[config.mk]
export PLATFORM = asap7
export DESIGN_NAME = fetch_queue
export DESIGN_NICKNAME = d
export VERILOG_FILES = /design/src/rtl/fetch_queue.sv
export SDC_FILE = /design/constraint.sdc
export NUM_CORES = 1
export LEC_CHECK = 0
export BUFFER_PORTS_ARGS = -buffer_cell BUFx3_ASAP7_75t_R
export CORE_ASPECT_RATIO = 0.5
export CORE_MARGIN = 2
export CORE_UTILIZATION = 40
export CORNER = BC
export CTS_BUF_LIST = BUFx8_ASAP7_75t_R
export CTS_CLUSTER_SIZE = 20
export DETAILED_ROUTE_END_ITERATION = 16
export GPL_TIMING_DRIVEN = 0
export SETUP_SLACK_MARGIN = 10.0
export SLEW_MARGIN = 20
export SYNTH_ARGS = -nofsm -noshare
export SYNTH_HDL_FRONTEND = slang
export SYNTH_SLANG_ARGS = --single-unit
[constraint.sdc]
# times in ps, capacitances in fF
create_clock -name clk -period 190 [get_ports clk]
set_input_delay 19 -clock clk [delete_from_list [all_inputs] [get_ports clk]]
set_output_delay 19 -clock clk [all_outputs]
set_load 0.5 [all_outputs]
[src/rtl/fetch_queue.sv]
// fetch_queue: PC sequencer, instruction memory read issue and
// prefetch queue of {pc, insn} entries handed to decode.
//
// Ports:
//   clk, rst            clock, synchronous active-high reset
//   imem_addr_o         read address (current fetch PC)
//   imem_read_en_o      read request this cycle
//   imem_data_i         read data, valid the cycle after a request
//   redirect_i          execute redirect strobe (flushes everything)
//   redirect_pc_i       redirect target
//   valid_o / ready_i   decode handshake on the queue head
//   pc_o / insn_o       head entry
//   count_o             queue occupancy
//
// Build option: FETCH_QUEUE_BYPASS_EN lets the returning read drive
// the head directly when the queue is empty (1-cycle latency).
module fetch_queue #(
  parameter int                AWIDTH   = 32,
  parameter int                DWIDTH   = 32,
  parameter logic [AWIDTH-1:0] BASEADDR = AWIDTH'(32'h01000000),
  parameter int                DEPTH    = 4
) (
  input  logic                    clk,
  input  logic                    rst,
  output logic [AWIDTH-1:0]       imem_addr_o,
  output logic                    imem_read_en_o,
  input  logic [DWIDTH-1:0]       imem_data_i,
  input  logic                    redirect_i,
  input  logic [AWIDTH-1:0]       redirect_pc_i,
  output logic                    valid_o,
  input  logic                    ready_i,
  output logic [AWIDTH-1:0]       pc_o,
  output logic [DWIDTH-1:0]       insn_o,
  output logic [$clog2(DEPTH):0]  count_o
);

  localparam int PW = $clog2(DEPTH);
  localparam int CW = PW + 1;
  localparam logic [CW-1:0] FULL = CW'(DEPTH);

  typedef struct packed {
    logic [AWIDTH-1:0] pc;
    logic [DWIDTH-1:0] insn;
  } entry_t;

  entry_t            q_mem [DEPTH];
  logic [PW-1:0]     rd_ptr;
  logic [PW-1:0]     wr_ptr;
  logic [CW-1:0]     count;
  logic [AWIDTH-1:0] fetch_pc;
  logic [AWIDTH-1:0] pending_pc;
  logic              pending;

  logic              issue;
  logic              push;
  logic              pop;
  logic              head_byp;
  logic [CW-1:0]     occ;
  entry_t            ret;
  entry_t            head;

  // Target word alignment drops the low bits.
  logic [1:0]        unused_lsb;
  assign unused_lsb = redirect_pc_i[1:0];

  assign ret = {pending_pc, imem_data_i};

  // Credit check counts the outstanding read but ignores a
  // same-cycle pop, so a returning read always finds a free slot.
  assign occ   = count + CW'(pending);
  assign issue = !rst && !redirect_i && (occ < FULL);

`ifdef FETCH_QUEUE_BYPASS_EN
  assign head_byp = (count == '0) && pending && !redirect_i;
`else
  assign head_byp = 1'b0;
`endif

  assign valid_o = (count != '0) || head_byp;
  assign head    = head_byp ? ret : q_mem[rd_ptr];
  assign pc_o    = head.pc;
  assign insn_o  = head.insn;

  // A bypassed entry taken by decode never enters the queue.
  assign pop  = (count != '0) && ready_i && !redirect_i;
  assign push = pending && !redirect_i && !(head_byp && ready_i);

  assign imem_addr_o    = fetch_pc;
  assign imem_read_en_o = issue;
  assign count_o        = count;

  always_ff @(posedge clk) begin
    if (rst) begin
      fetch_pc   <= BASEADDR;
      pending_pc <= BASEADDR;
      pending    <= 1'b0;
      rd_ptr     <= '0;
      wr_ptr     <= '0;
      count      <= '0;
    end else if (redirect_i) begin
      fetch_pc <= {redirect_pc_i[AWIDTH-1:2], 2'b00};
      pending  <= 1'b0;
      rd_ptr   <= '0;
      wr_ptr   <= '0;
      count    <= '0;
    end else begin
      pending <= issue;
      if (issue) begin
        pending_pc <= fetch_pc;
        fetch_pc   <= fetch_pc + AWIDTH'(4);
      end
      if (push) wr_ptr <= wr_ptr + PW'(1);
      if (pop)  rd_ptr <= rd_ptr + PW'(1);
      unique case ({push, pop})
        2'b10:   count <= count + CW'(1);
        2'b01:   count <= count - CW'(1);
        default: count <= count;
      endcase
    end
  end

  always_ff @(posedge clk) begin
    if (push && !rst) q_mem[wr_ptr] <= ret;
  end

endmodule

; Yosys cells after proc, flatten, opt, wreduce, memory -nomap -nowiden
; Memory sizes are Yosys's and may differ from the RTL's. A register that Yosys moved wholly into a read port is not among the register bits.
; Index checks and enable logic that the tools add are counted.
[word_totals]
mem_bits_rw = 256
register_bits = 72
n_memories = 1
[classes]
magnitude_cmp = 1
bitwise_logic = 1
n_eq_ne = 2
mux = 7
n_addsub = 6
reduce_logical = 13
[memory_table]
columns = name, words, width, rd, rd_ports_with_merged_regs, write_ports, line_no
row1 = q_mem, 4, 64, 1, 1, 1, 46  ; entry_t q_mem [DEPTH];
[op_table]
columns = operator, n
row1 = 32-bit 2-to-1 mux, 2
row2 = 32-bit by 3-bit adder with 32-bit output (second input constant), 1
row3 = 1-bit logical AND, 6
row4 = 3-bit one-hot mux with 2 select lines, 1
row5 = 2-bit by 1-bit adder with 2-bit output (second input constant), 2
row6 = 2-bit 2-to-1 mux, 2
row7 = 2-bit nonzero test, 2
row8 = 3-bit by 1-bit adder with 3-bit output, 1
row9 = 3-bit by 1-bit adder with 3-bit output (second input constant), 1
row10 = 3-bit < comparator (second input constant), 1
row11 = 3-bit nonzero test, 1
row12 = 3-bit by 1-bit subtractor with 3-bit output (second input constant), 1
row13 = 2-bit by 1-bit equality test with 1-bit output (second input constant), 1
row14 = 2-bit equality test (second input constant), 1
row15 = 1-bit logical NOT, 2
row16 = 1-bit 2-to-1 mux, 2
row17 = 2-bit AND reduction, 1
row18 = 2-bit OR reduction, 1
row19 = 1-bit inverter, 1

; Longest topological paths before layout
; Gate-level depths: netlist (run 1).
[logic_depth]
word_depth = 5
depth_mapped = 8
depth_no_buf = 6

; Worst setup path after synthesis (run 1)
; No wires, ideal clock.
[synth_timing]
kind = register -> register
from = reg fetch_pc[2], in the netlist imem_addr_o[2]
to = reg fetch_pc[25], in the netlist imem_addr_o[25]
arrival_ps = 207.2
period_less_slack_ps = 217.5
n_path_buf = 1
path_stages_with_launch = 7
slack_ps = -27.5
required_time_ps = 179.7
cell_sequence = DFFHQNx1 > OR4x2 > OR3x2 > BUFx6f > OR4x1 > AND3x1 > OR4x1
[synth_via]
elab_chain_len = 3
[synth_rtl]
columns = item, line_no
row1 = from (decl), 50  ; logic [AWIDTH-1:0] fetch_pc;
row2 = from (signal assigned), 101  ; fetch_pc <= {redirect_pc_i[AWIDTH-1:2], 2'b00};
row3 = from (signal assigned), 110  ; fetch_pc <= fetch_pc + AWIDTH'(4);
row4 = 32-bit by 3-bit adder with 32-bit output, 110
row5 = 32-bit 2-to-1 mux, 108  ; if (issue) begin
row6 = 32-bit 2-to-1 mux, 100  ; end else if (redirect_i) begin
; No other way between the ends. The select of a mux whose other input is x is not followed.
; A chain may end at the register's enable or synchronous reset.

==> results of run 1 <==
## cells by family (layout without fill, tap and decap cells)
family,Yosys count,count (layout),synth area share [%]
buffers and inverters,332,812,8.72
and+or+nand+nor,506,506,21.0
xor gates and xnor gates,14,14,1.05
DFF,318,318,43.3
other,1,4,0.0204
AOI/OAI and AO/OA,557,557,25.9
## per-stage QoR
stage,TNS (ps),hold slack (ps)
after CTS,-3676,0.0261
after floorplan,-160,22.6
after global placement,-3832,36.5
after global routing,-5021,0.734
final,-3951,4.16
after detailed placement,-3936,36.8
## final timing paths
check                    end         startpoint  cells after the start  slack [ps]
max reg2reg  imem_addr_o[21]         count_o[1]                     10         -22
max                 pc_o[13]               flop                      7         -57
min reg2reg     q_mem[2][56]       q_mem[2][56]                      1          38
min          imem_addr_o[24]  redirect_pc_i[24]                      4           4
## state kept, by name, indices dropped and copies added, names as in the netlist, named ones only
signal / count
pending: 1
pending_pc: 30
rd_ptr: 2
imem_addr_o: 30
wr_ptr: 2
count_o: 3
q_mem: 248
## synthesized netlist by cell type
library cell | count | area, um2
DFFHQNx1 | 318 | 92.7
AO21x1 | 275 | 24.1
INVx1 | 196 | 8.57
NAND2x1 | 178 | 15.6
NOR2x1 | 147 | 12.9
BUFx2 | 132 | 9.62
OA21x2 | 128 | 13.1
OA211x2 | 103 | 12.0
AND2x2 | 84 | 7.35
OR3x1 | 42 | 3.67
AO32x1 | 22 | 2.57
OR4x1 | 20 | 2.04
AOI21x1 | 15 | 1.75
AND3x1 | 13 | 1.14
XNOR2x2 | 13 | 2.08
OR2x2 | 9 | 0.787
AND4x1 | 5 | 0.510
OAI21x1 | 5 | 0.583
OR5x1 | 4 | 0.467
AO22x1 | 3 | 0.394
AOI211x1 | 3 | 0.525
AO221x1 | 2 | 0.292
BUFx3 | 2 | 0.175
BUFx6f | 2 | 0.292
AND5x1 | 1 | 0.117
AO31x2 | 1 | 0.233
NOR3x1 | 1 | 0.160
OR3x2 | 1 | 0.102
OR4x2 | 1 | 0.117
TIELOx1 | 1 | 0.0437
XOR2x2 | 1 | 0.160
## report_power, final
part	leakage, uW	internal (uW)	switching [uW]
registers	0.0479	2900	162
logic	0.156	789	467
clock network	0.00704	1060	925
## worst max-delay path, delay by kind of cell, from the launching register on
family / cells / cell delay, ps
compound gates: 2 / 43
buf+inv: 4 / 66
flops: 1 / 39
simple gates: 1 / 6
## per-layer routing
layer | wire length [um] | vias to the layer above | global-route usage, %
M4 | 461 | 225 | 2.15
M3 | 2850 | 870 | 18.8
M6 | 5 | 0 | 0
M5 | 260 | 2 | 2.18
M1 | - | 6628 | -
M2 | 2370 | 9330 | 20.6
M7 | 0 | - | 0
## area by class of cell
cell class / count / area [um2] / area share [%]
multi-input cells: 1077 / 105 / 38.0
well taps: 148 / 4.32 / 1.56
plain buffers: 136 / 18.5 / 6.66
clock buffers: 44 / 7.70 / 2.78
repair buffers: 420 / 39.0 / 14.1
clock inverters: 16 / 0.773 / 0.279
inverters: 196 / 8.76 / 3.16
tie cells: 4 / 0.175 / 0.0631
flip-flops and latches: 318 / 92.8 / 33.5
## layout by cell type, fill, tap and decap left out, drive strengths merged
cell	n
NOR3	1
OR2	9
AO32	22
XOR2	1
OR5	4
NAND2	178
AND3	13
AO22	3
TIELO	4
AOI21	15
AND5	1
BUF	600
OAI21	5
AND2	84
AND4	5
OR4	21
OA21	128
AO31	1
AO221	2
AOI211	3
OR3	43
DFFHQN	318
XNOR2	13
AO21	275
INV	212
NOR2	147
OA211	103
## repair_timing
item,CTS,global route
hold buffers,162,0
hold endpoints to repair,161,0
resized for setup,223,144
endpoints found under the setup margin,320,302
cloned,14,18
pin swaps,43,24
setup buffers,35,30
==> impl_metrics.py, run 1 <==
metrics = {
    "die": {
        "initial_utilization_pct": 41.2,
        "dieArea_um2": 747,
        "design.core.area_um2": 520,
        "ios": 169,
        "die_h_um": 20.4,
        "die-width_um": 36.7,
        "rows": 59,
    },
    "power_and_ir_drop": {
        "power_uw": 6310,
        "p_per_area_nw_per_um2": 22700,
        "peakVddDrop_v": 0.00821,
        "p_leak_uw": 0.211,
    },
    "grt": {
        "grt_pass1_vias": 15362,
        "grt_max_degree": 13,
        "grt_pass1_wl_um": 8600,
        "overflow": 0,
        "grt.total_usage_pct": 9.03,
    },
    "worst_setup_path": {
        "cp.arrival_ps": 228,
        "cp_slowest_cell": "DFFHQNx1",
        "crit_required_ps": 171,
        "crit_chain": "BUFx6f -> BUFx12f -> BUFx12f -> NAND2x1 -> OA211x2 -> AO21x1 -> BUFx3",
        "cp-end-kind": "output pin",
        "path_max_fanout": 7,
        "critPathLaunchType": "flop",
        "cpMostUsedCell": "BUFx12f",
        "slowest_delay_ps": 39,
        "critPathKind": "reg -> out",
    },
    "clock_tree": {
        "cts_root_buf": "BUFx8",
        "cts_tree": "done",
        "clock-sinks": 318,
        "clk_pin_slew_ps": 12,
        "clk_path_buf_depth": 3,
        "clk_latency_ps": 64,
        "cts_buffers": 36,
        "htreeDepth": 2,
    },
    "synth": {
        "ys_seq_area_share_pct": 43.3,
        "synthCells": 1728,
        "yosys_register_bits": 318,
        "synth.distinct_cells": 31,
        "synth_area_um2": 214,
        "yosys_warnings": 1,
        "syn_area_per_cell_um2": 0.124,
    },
    "detailed_routing": {
        "viasPerCell": 7.23,
        "drc": 0,
        "drtPass1Iterations": 4,
        "ant_nets": 0,
        "wl_per_cell_um": 2.52,
        "drt_iter0_drc": 364,
        "dr_total_vias": 17055,
        "routed_wl_um": 5950,
    },
    "sta": {
        "worst_pin_slew_ps": 56.0,
        "setup_ws_ps": -57.1,
        "slew_headroom_pct": 82.5,
        "setup_viol": 130,
        "fin_skew_ps": 4.55,
        "max_freq_mhz": 4050,
        "layout_min_cycle_time_ps": 247,
        "hold_violations": 0,
        "fin_crit_sh_pct": 130,
        "slew_violations": 0,
        "rsz0062_at_grt": "yes",
    },
    "place": {
        "placed_area_um2": 234,
        "gp_congestion": 0.560,
        "dpl.cell_count": 2040,
        "place_ws_ps": -35.8,
        "hpwl_um": 3970,
        "io_buffers": 161,
    },
    "job": {
        "drv_cap": 0,
    },
    "run_status": {
        "status": "finished, violations left",
        "violations": "negative setup slack",
    },
    "worst_hold_path": {
        "hold_class": "in -> reg",
    },
    "finish": {
        "syn2layout_area_growth_pct": 29.5,
        "final_nets": 2257,
        "num_antenna_cells": 0,
        "layout.cells.non_filler": 2359,
        "nFillCells": 2737,
        "final_util_pct": 53.4,
        "finalInstanceArea_um2": 277,
        "drive_above_1_share_pct": 44.9,
    },
}
(Power assumes the default switching activity.)
==> run 2: changes to the inputs <==
--- a/config.mk
+++ b/config.mk
@@ -14,6 +14,8 @@
 export CTS_CLUSTER_SIZE = 20
 export DETAILED_ROUTE_END_ITERATION = 16
 export GPL_TIMING_DRIVEN = 0
+export PLACE_DENSITY = 0.69
+export REMOVE_ABC_BUFFERS = 1
 export SETUP_SLACK_MARGIN = 10.0
 export SLEW_MARGIN = 20
 export SYNTH_ARGS = -nofsm -noshare
==> run 2 against run 1 <==
Net effect: the run still ends with negative setup slack unresolved; clock power is 3% lower; register-to-register slack worse by 11 ps; maximum frequency is 6.6% lower; sequential power hardly changed; design area is 7.0% higher; combinational power is 5% higher; worst hold slack better by 1.7 ps; utilization is 3.7 points higher; critical path type unchanged.
==> impl_metrics.py, run 2 (synthesized netlist as in run 1, its figures left out) <==
metrics = {
    "run_status": {
        "status": "finished, violations left",
        "violations": "negative setup slack",
    },
    "sta": {
        "fin_crit_sh_pct": 139,
        "setup_ws_ps": -74.6,
        "slew_violations": 0,
        "worst_pin_slew_ps": 158,
        "fin_skew_ps": 4.55,
        "slew_headroom_pct": 50.7,
        "max_freq_mhz": 3780,
        "layout_min_cycle_time_ps": 265,
        "setup_viol": 368,
        "rsz0062_at_grt": "yes",
        "hold_violations": 0,
    },
    "finish": {
        "syn2layout_area_growth_pct": 38.6,
        "ff_latch_area_um2": 92.9,
        "multi_input_area_um2": 116,
        "final_common_cell": "DFFHQNx1",
        "drive_above_1_share_pct": 49.4,
        "final_cell_mix": "306 x DFFHQNx1, 275 x AO21x1, 214 x BUFx3, 199 x INVx1, 156 x BUFx2",
        "num_antenna_cells": 0,
        "largest_reg_flops": 248,
        "layout.cells.non_filler": 2362,
        "nFillCells": 2221,
        "final_nets": 2263,
        "top_register": "q_mem",
    },
    "clock_tree": {
        "cts_tree": "done",
        "htreeDepth": 2,
        "cts_root_buf": "BUFx8",
        "clock-sinks": 318,
        "cts_buffers": 36,
        "clk_pin_slew_ps": 12,
        "clk_path_buf_depth": 3,
        "clk_latency_ps": 62,
    },
    "worst_setup_path": {
        "cp.arrival_ps": 246,
        "crit_required_ps": 171,
        "cp-end-kind": "output pin",
        "path_max_fanout": 6,
        "critPathKind": "reg -> out",
        "critPathLaunchType": "flop",
    },
    "power_and_ir_drop": {
        "p_sw_uw": 1620,
        "peakVddDrop_v": 0.00889,
        "p_per_area_nw_per_um2": 21400,
        "p_leak_uw": 0.245,
        "p_seq_share_pct": 48.6,
        "pwr-share-comb_pct": 20.8,
        "switching_share_pct": 25.4,
        "p_int_uw": 4740,
        "pwr-share-clk_pct": 30.6,
    },
    "die": {
        "ios": 169,
        "initial_utilization_pct": 41.2,
        "design.core.area_um2": 520,
        "die_h_um": 20.4,
        "rows": 59,
        "dieArea_um2": 747,
        "die-width_um": 36.7,
    },
    "place": {
        "io_buffers": 162,
        "gp_congestion": 0.531,
        "place_ws_ps": -169,
        "dpl.cell_count": 1925,
        "hpwl_um": 3080,
    },
    "grt": {
        "grt_pass1_vias": 16189,
        "grt_max_degree": 58,
        "grt_pass1_wl_um": 9360,
        "overflow": 0,
        "grt.total_usage_pct": 9.98,
    },
    "detailed_routing": {
        "viasPerCell": 7.89,
        "drc": 0,
        "wl_per_cell_um": 2.94,
        "routed_wl_um": 6940,
        "drtPass1Iterations": 4,
        "dr_total_vias": 18639,
        "drt_iter0_drc": 456,
        "ant_nets": 0,
    },
    "job": {
        "drv_cap": 0,
    },
    "worst_hold_path": {
        "hold_class": "in -> reg",
    },
}
[run 2: cell count changes in the layout (fill, tap and decap cells not counted), sizes merged]
cell and change:
AND3 +9, AND4 +2, BUF -20, INV +6, OA21 +1, OR3 +1, OR4 +3, XNOR2 +1
[run 2: worst max-delay path, stage by stage (launching register included)]
cell,delay (ps)
DFFHQNx3,51
BUFx6f,17
BUFx12f,14
BUFx4f,14
BUFx16f,14
NAND2x1,6
OA211x2,25
AO21x1,21
BUFx3,15
[run 2: what timing repair did]
action	in CTS	in global routing
gates resized for setup	327	212
hold buffers	155	1
setup buffers	101	55
hold endpoints to repair	164	1
endpoints found under the setup margin	366	374
pin swaps	105	86
cloned	75	19
[run 2: layout make-up]
| class | count | share of cell area (%) |
|---|---|---|
| clock buffers | 42 | 2.48 |
| clock inverters | 15 | 0.251 |
| inverters | 196 | 3.04 |
| multi-input cells | 1094 | 39.2 |
| flip-flops and latches | 318 | 31.3 |
| well taps | 148 | 1.45 |
| tie cells | 4 | 0.0590 |
| repair buffers | 538 | 21.9 |
| repair inverters | 7 | 0.285 |
[run 2: power groups by stage]
stage / Sequential, uW / Combinational (uW) / Clock (uW)
5_1_grt: 3100 / 1370 / 2010
2_1_floorplan: 3130 / 743 / 0
3_3_place_gp: 3140 / 1090 / 0
6_report: 3090 / 1320 / 1940
4_1_cts: 3070 / 1260 / 1930
3_5_place_dp: 3140 / 1080 / 0
[run 2: routing by layer]
| layer | track usage (%) | wire length, um | vias to the layer above | part of all wire [%] |
|---|---|---|---|---|
| M6 | 0 | 0 | 0 | 0 |
| M1 | - | - | 6675 | - |
| M2 | 21.1 | 2110 | 10081 | 30 |
| M4 | 2.04 | 918 | 300 | 13 |
| M5 | 2.94 | 363 | 4 | 5.2 |
| M7 | 0 | 0 | - | 0 |
| M3 | 22.1 | 3560 | 1579 | 51 |
[run 2: per-stage QoR]
step | instance area (um2) | util (%) | hold WS, ps | TNS [ps] | total power (uW)
floorplan | 204 | - | 13.7 | -70092 | 3870
global route | 297 | 57.1 | 2.51 | -11180 | 6480
detailed placement | 229 | 44.1 | 36.4 | -31937 | 4220
CTS | 283 | 54.5 | 0.0570 | -7242 | 6260
global placement | 223 | 42.8 | 36.2 | -114776 | 4230
finish | 297 | 57.1 | 5.88 | -10137 | 6360
[run 2: final timing paths]
check,start,endpoint,slack (ps),depth (start not counted)
worst max-delay path,flop,pc_o[7],-75,8
worst min register to register,q_mem[1][37],q_mem[1][37],38,1
worst min-delay path,redirect_pc_i[16],imem_addr_o[16],6,5
worst max register to register,pending,imem_addr_o[26],-34,10
==> run 3: changes to the inputs <==
--- a/config.mk
+++ b/config.mk
@@ -5,6 +5,7 @@
 export SDC_FILE = /design/constraint.sdc
 export NUM_CORES = 1
 export LEC_CHECK = 0
+export ABC_AREA = 1
 export BUFFER_PORTS_ARGS = -buffer_cell BUFx3_ASAP7_75t_R
 export CORE_ASPECT_RATIO = 0.5
 export CORE_MARGIN = 2
@@ -13,7 +14,6 @@
 export CTS_BUF_LIST = BUFx8_ASAP7_75t_R
 export CTS_CLUSTER_SIZE = 20
 export DETAILED_ROUTE_END_ITERATION = 16
-export GPL_TIMING_DRIVEN = 0
 export PLACE_DENSITY = 0.69
 export REMOVE_ABC_BUFFERS = 1
 export SETUP_SLACK_MARGIN = 10.0
==> run 3 against run 2 <==
Net effect: critical path type unchanged; final cell count shrank 1.9%; first-iteration DRC count fell by 33%; synthesized cell count down 3.1%; the run still ends with negative setup slack unresolved; largest cell class unchanged.
==> impl_metrics.py, run 3 <==
metrics = {
    "place": {
        "place_ws_ps": -1.62,
        "hpwl_um": 3400,
        "dpl.cell_count": 1990,
        "io_buffers": 162,
        "gp_congestion": 0.550,
    },
    "grt": {
        "grt.total_usage_pct": 8.06,
        "overflow": 0,
        "grt_pass1_vias": 15365,
        "grt_max_degree": 34,
        "grt_pass1_wl_um": 7920,
    },
    "worst_setup_path": {
        "critPathLaunchType": "flop",
        "r2r_slack_ps": -22,
        "timing.rr.start": "pending",
        "worstReg2RegEnd": "q_mem[2][4]",
        "path_max_fanout": 7,
        "critPathKind": "reg -> out",
        "cp-end-kind": "output pin",
        "ff2ff_path_depth": 9,
        "crit_required_ps": 171,
        "cp.arrival_ps": 224,
    },
    "sta": {
        "fin_skew_ps": 4.78,
        "max_freq_mhz": 4120,
        "rsz0062_at_grt": "yes",
        "fin_crit_sh_pct": 128,
        "worst_pin_slew_ps": 60.4,
        "setup_viol": 242,
        "setup_ws_ps": -53.0,
        "hold_violations": 0,
        "slew_violations": 0,
        "timing.hold.ws_ps": 3.58,
        "slew_headroom_pct": 81.1,
        "layout_min_cycle_time_ps": 243,
    },
    "die": {
        "dieArea_um2": 756,
        "design.core.area_um2": 533,
        "ios": 169,
        "rows": 60,
        "die_h_um": 20.5,
        "initial_utilization_pct": 40.7,
        "die-width_um": 36.9,
    },
    "detailed_routing": {
        "ant_nets": 0,
        "drt_iter0_drc": 306,
        "viasPerCell": 7.21,
        "routed_wl_um": 5380,
        "drtPass1Iterations": 4,
        "dr_total_vias": 16687,
        "wl_per_cell_um": 2.32,
        "drc": 0,
    },
    "clock_tree": {
        "clk_latency_ps": 63,
        "htreeDepth": 2,
        "clock-sinks": 318,
        "clk_path_buf_depth": 3,
        "cts_buffers": 36,
        "cts_tree": "done",
        "clk_pin_slew_ps": 12,
        "cts_root_buf": "BUFx8",
    },
    "synth": {
        "yosys_register_bits": 318,
        "synthCells": 1675,
        "syn_area_per_cell_um2": 0.130,
        "ys_seq_area_share_pct": 42.7,
        "synth_most_common_cell": "NAND2x1",
        "yosys_warnings": 1,
        "synth_top_cell_by_area": "DFFHQNx1",
        "synth_commonest_cells": "371 x NAND2x1, 318 x DFFHQNx1, 287 x OA21x2",
        "synth.distinct_cells": 31,
        "synth_top_area_share_pct": 42.7,
        "synth_area_um2": 217,
        "synth_area_leaders": "DFFHQNx1 43%, NAND2x1 15%, OA21x2 13%",
        "synth_ff_type": "DFFHQNx1",
        "async_reset_ff_share_pct": 0,
    },
    "worst_hold_path": {
        "min_delay_path_depth": 4,
        "min_from": "rst",
        "hold_class": "in -> reg",
        "min_delay_worst_endpoint": "imem_addr_o[30]",
    },
    "power_and_ir_drop": {
        "peakVddDrop_v": 0.00820,
        "p_per_area_nw_per_um2": 21500,
        "p_leak_uw": 0.220,
    },
    "run_status": {
        "status": "finished, violations left",
        "violations": "negative setup slack",
    },
    "finish": {
        "final_nets": 2216,
        "largest_reg_flops": 248,
        "num_antenna_cells": 0,
        "nFillCells": 2578,
        "syn2layout_area_growth_pct": 30.7,
        "final_common_cell": "DFFHQNx1",
        "drive_above_1_share_pct": 47.9,
        "layout.cells.non_filler": 2316,
        "top_register": "q_mem",
        "final_cell_mix": "311 x DFFHQNx1, 287 x OA21x2, 281 x NAND2x1, 264 x AO21x1, 246 x BUFx3",
    },
    "job": {
        "drv_cap": 0,
    },
}
[run 3: cell types whose count changed after synthesis, moves of 75 or more]
cell / previous run / this run
NAND2x1: 178 / 371
OA21x2: 128 / 287
OA211x2: 103 / 2
NOR2x1: 147 / 72
INVx1: 196 / 85
AND2x2: 84 / 5
[run 3: routing by layer]
metal	wire (um)	GRT usage, %	vias up
M1	-	-	6478
M2	1970	17.7	9122
M3	2710	17.7	861
M4	442	1.40	224
M5	251	2.09	2
M6	2	0	0
M7	0	0	-
[run 3: cell type report]
| class | count | area, um2 | share of cell area [%] |
|---|---|---|---|
| multi-input combinational | 1143 | 117 | 41.1 |
| sequential | 318 | 92.8 | 32.7 |
| timing repair buffer | 554 | 57.0 | 20.1 |
| clock buffer | 43 | 7.52 | 2.65 |
| tap | 151 | 4.40 | 1.55 |
| inverter | 87 | 4.17 | 1.47 |
| clock inverter | 12 | 0.583 | 0.206 |
| timing repair inverter | 4 | 0.394 | 0.139 |
| tie | 4 | 0.175 | 0.0617 |
[run 3: per-stage QoR]
stage / utilization (%) / instance area [um2] / total power, uW / setup TNS [ps]
floorplan: - / 207 / 3750 / -82234
global placement: 45.0 / 240 / 4130 / -5.21
detailed placement: 45.0 / 240 / 4140 / -3.12
CTS: 51.4 / 274 / 6100 / -3134
global route: 53.2 / 284 / 6250 / -6297
finish: 53.2 / 284 / 6100 / -4810
[run 3: how the worst max path moves through the flow]
stage / startpoint / to / slack, ps
6_report: flop / pc_o[16] / -53
3_5_place_dp: redirect_i / imem_addr_o[20] / -2
5_1_grt: flop / pc_o[16] / -61
4_1_cts: flop / pc_o[27] / -51
3_3_place_gp: redirect_i / q_mem[1][28] / -1
2_1_floorplan: flop / insn_o[0] / -527
[run 3: repair_timing]
item	CTS	global route
pin swaps	40	59
setup buffers	31	18
endpoints found under the setup margin	212	322
gates resized for setup	147	127
gates cloned	26	20
endpoints found under the hold margin	166	0
hold buffers	180	0
[run 3: critical path, stage by stage (launching register included)]
cell and delay (ps):
DFFHQNx1 46, INVx3 12, BUFx6f 17, BUFx4f 21, AO21x1 17, AO21x1 17, NAND2x1 12, BUFx3 14
[run 3: power by group]
part	switching (uW)	total (uW)	leakage, uW	internal [uW]
Combinational	468	1230	0.169	761
Clock	888	1920	0.00681	1040
Sequential	135	2950	0.0442	2810
Total	1490	6100	0.220	4610
[run 3: kinds of logic after synthesis]
kind of cell | synth area share [%]
xor+xnor | 0.591
buf+inv | 6.48
other cells | 0.0202
compound gates | 29.6
flops | 42.7
simple gates | 20.6
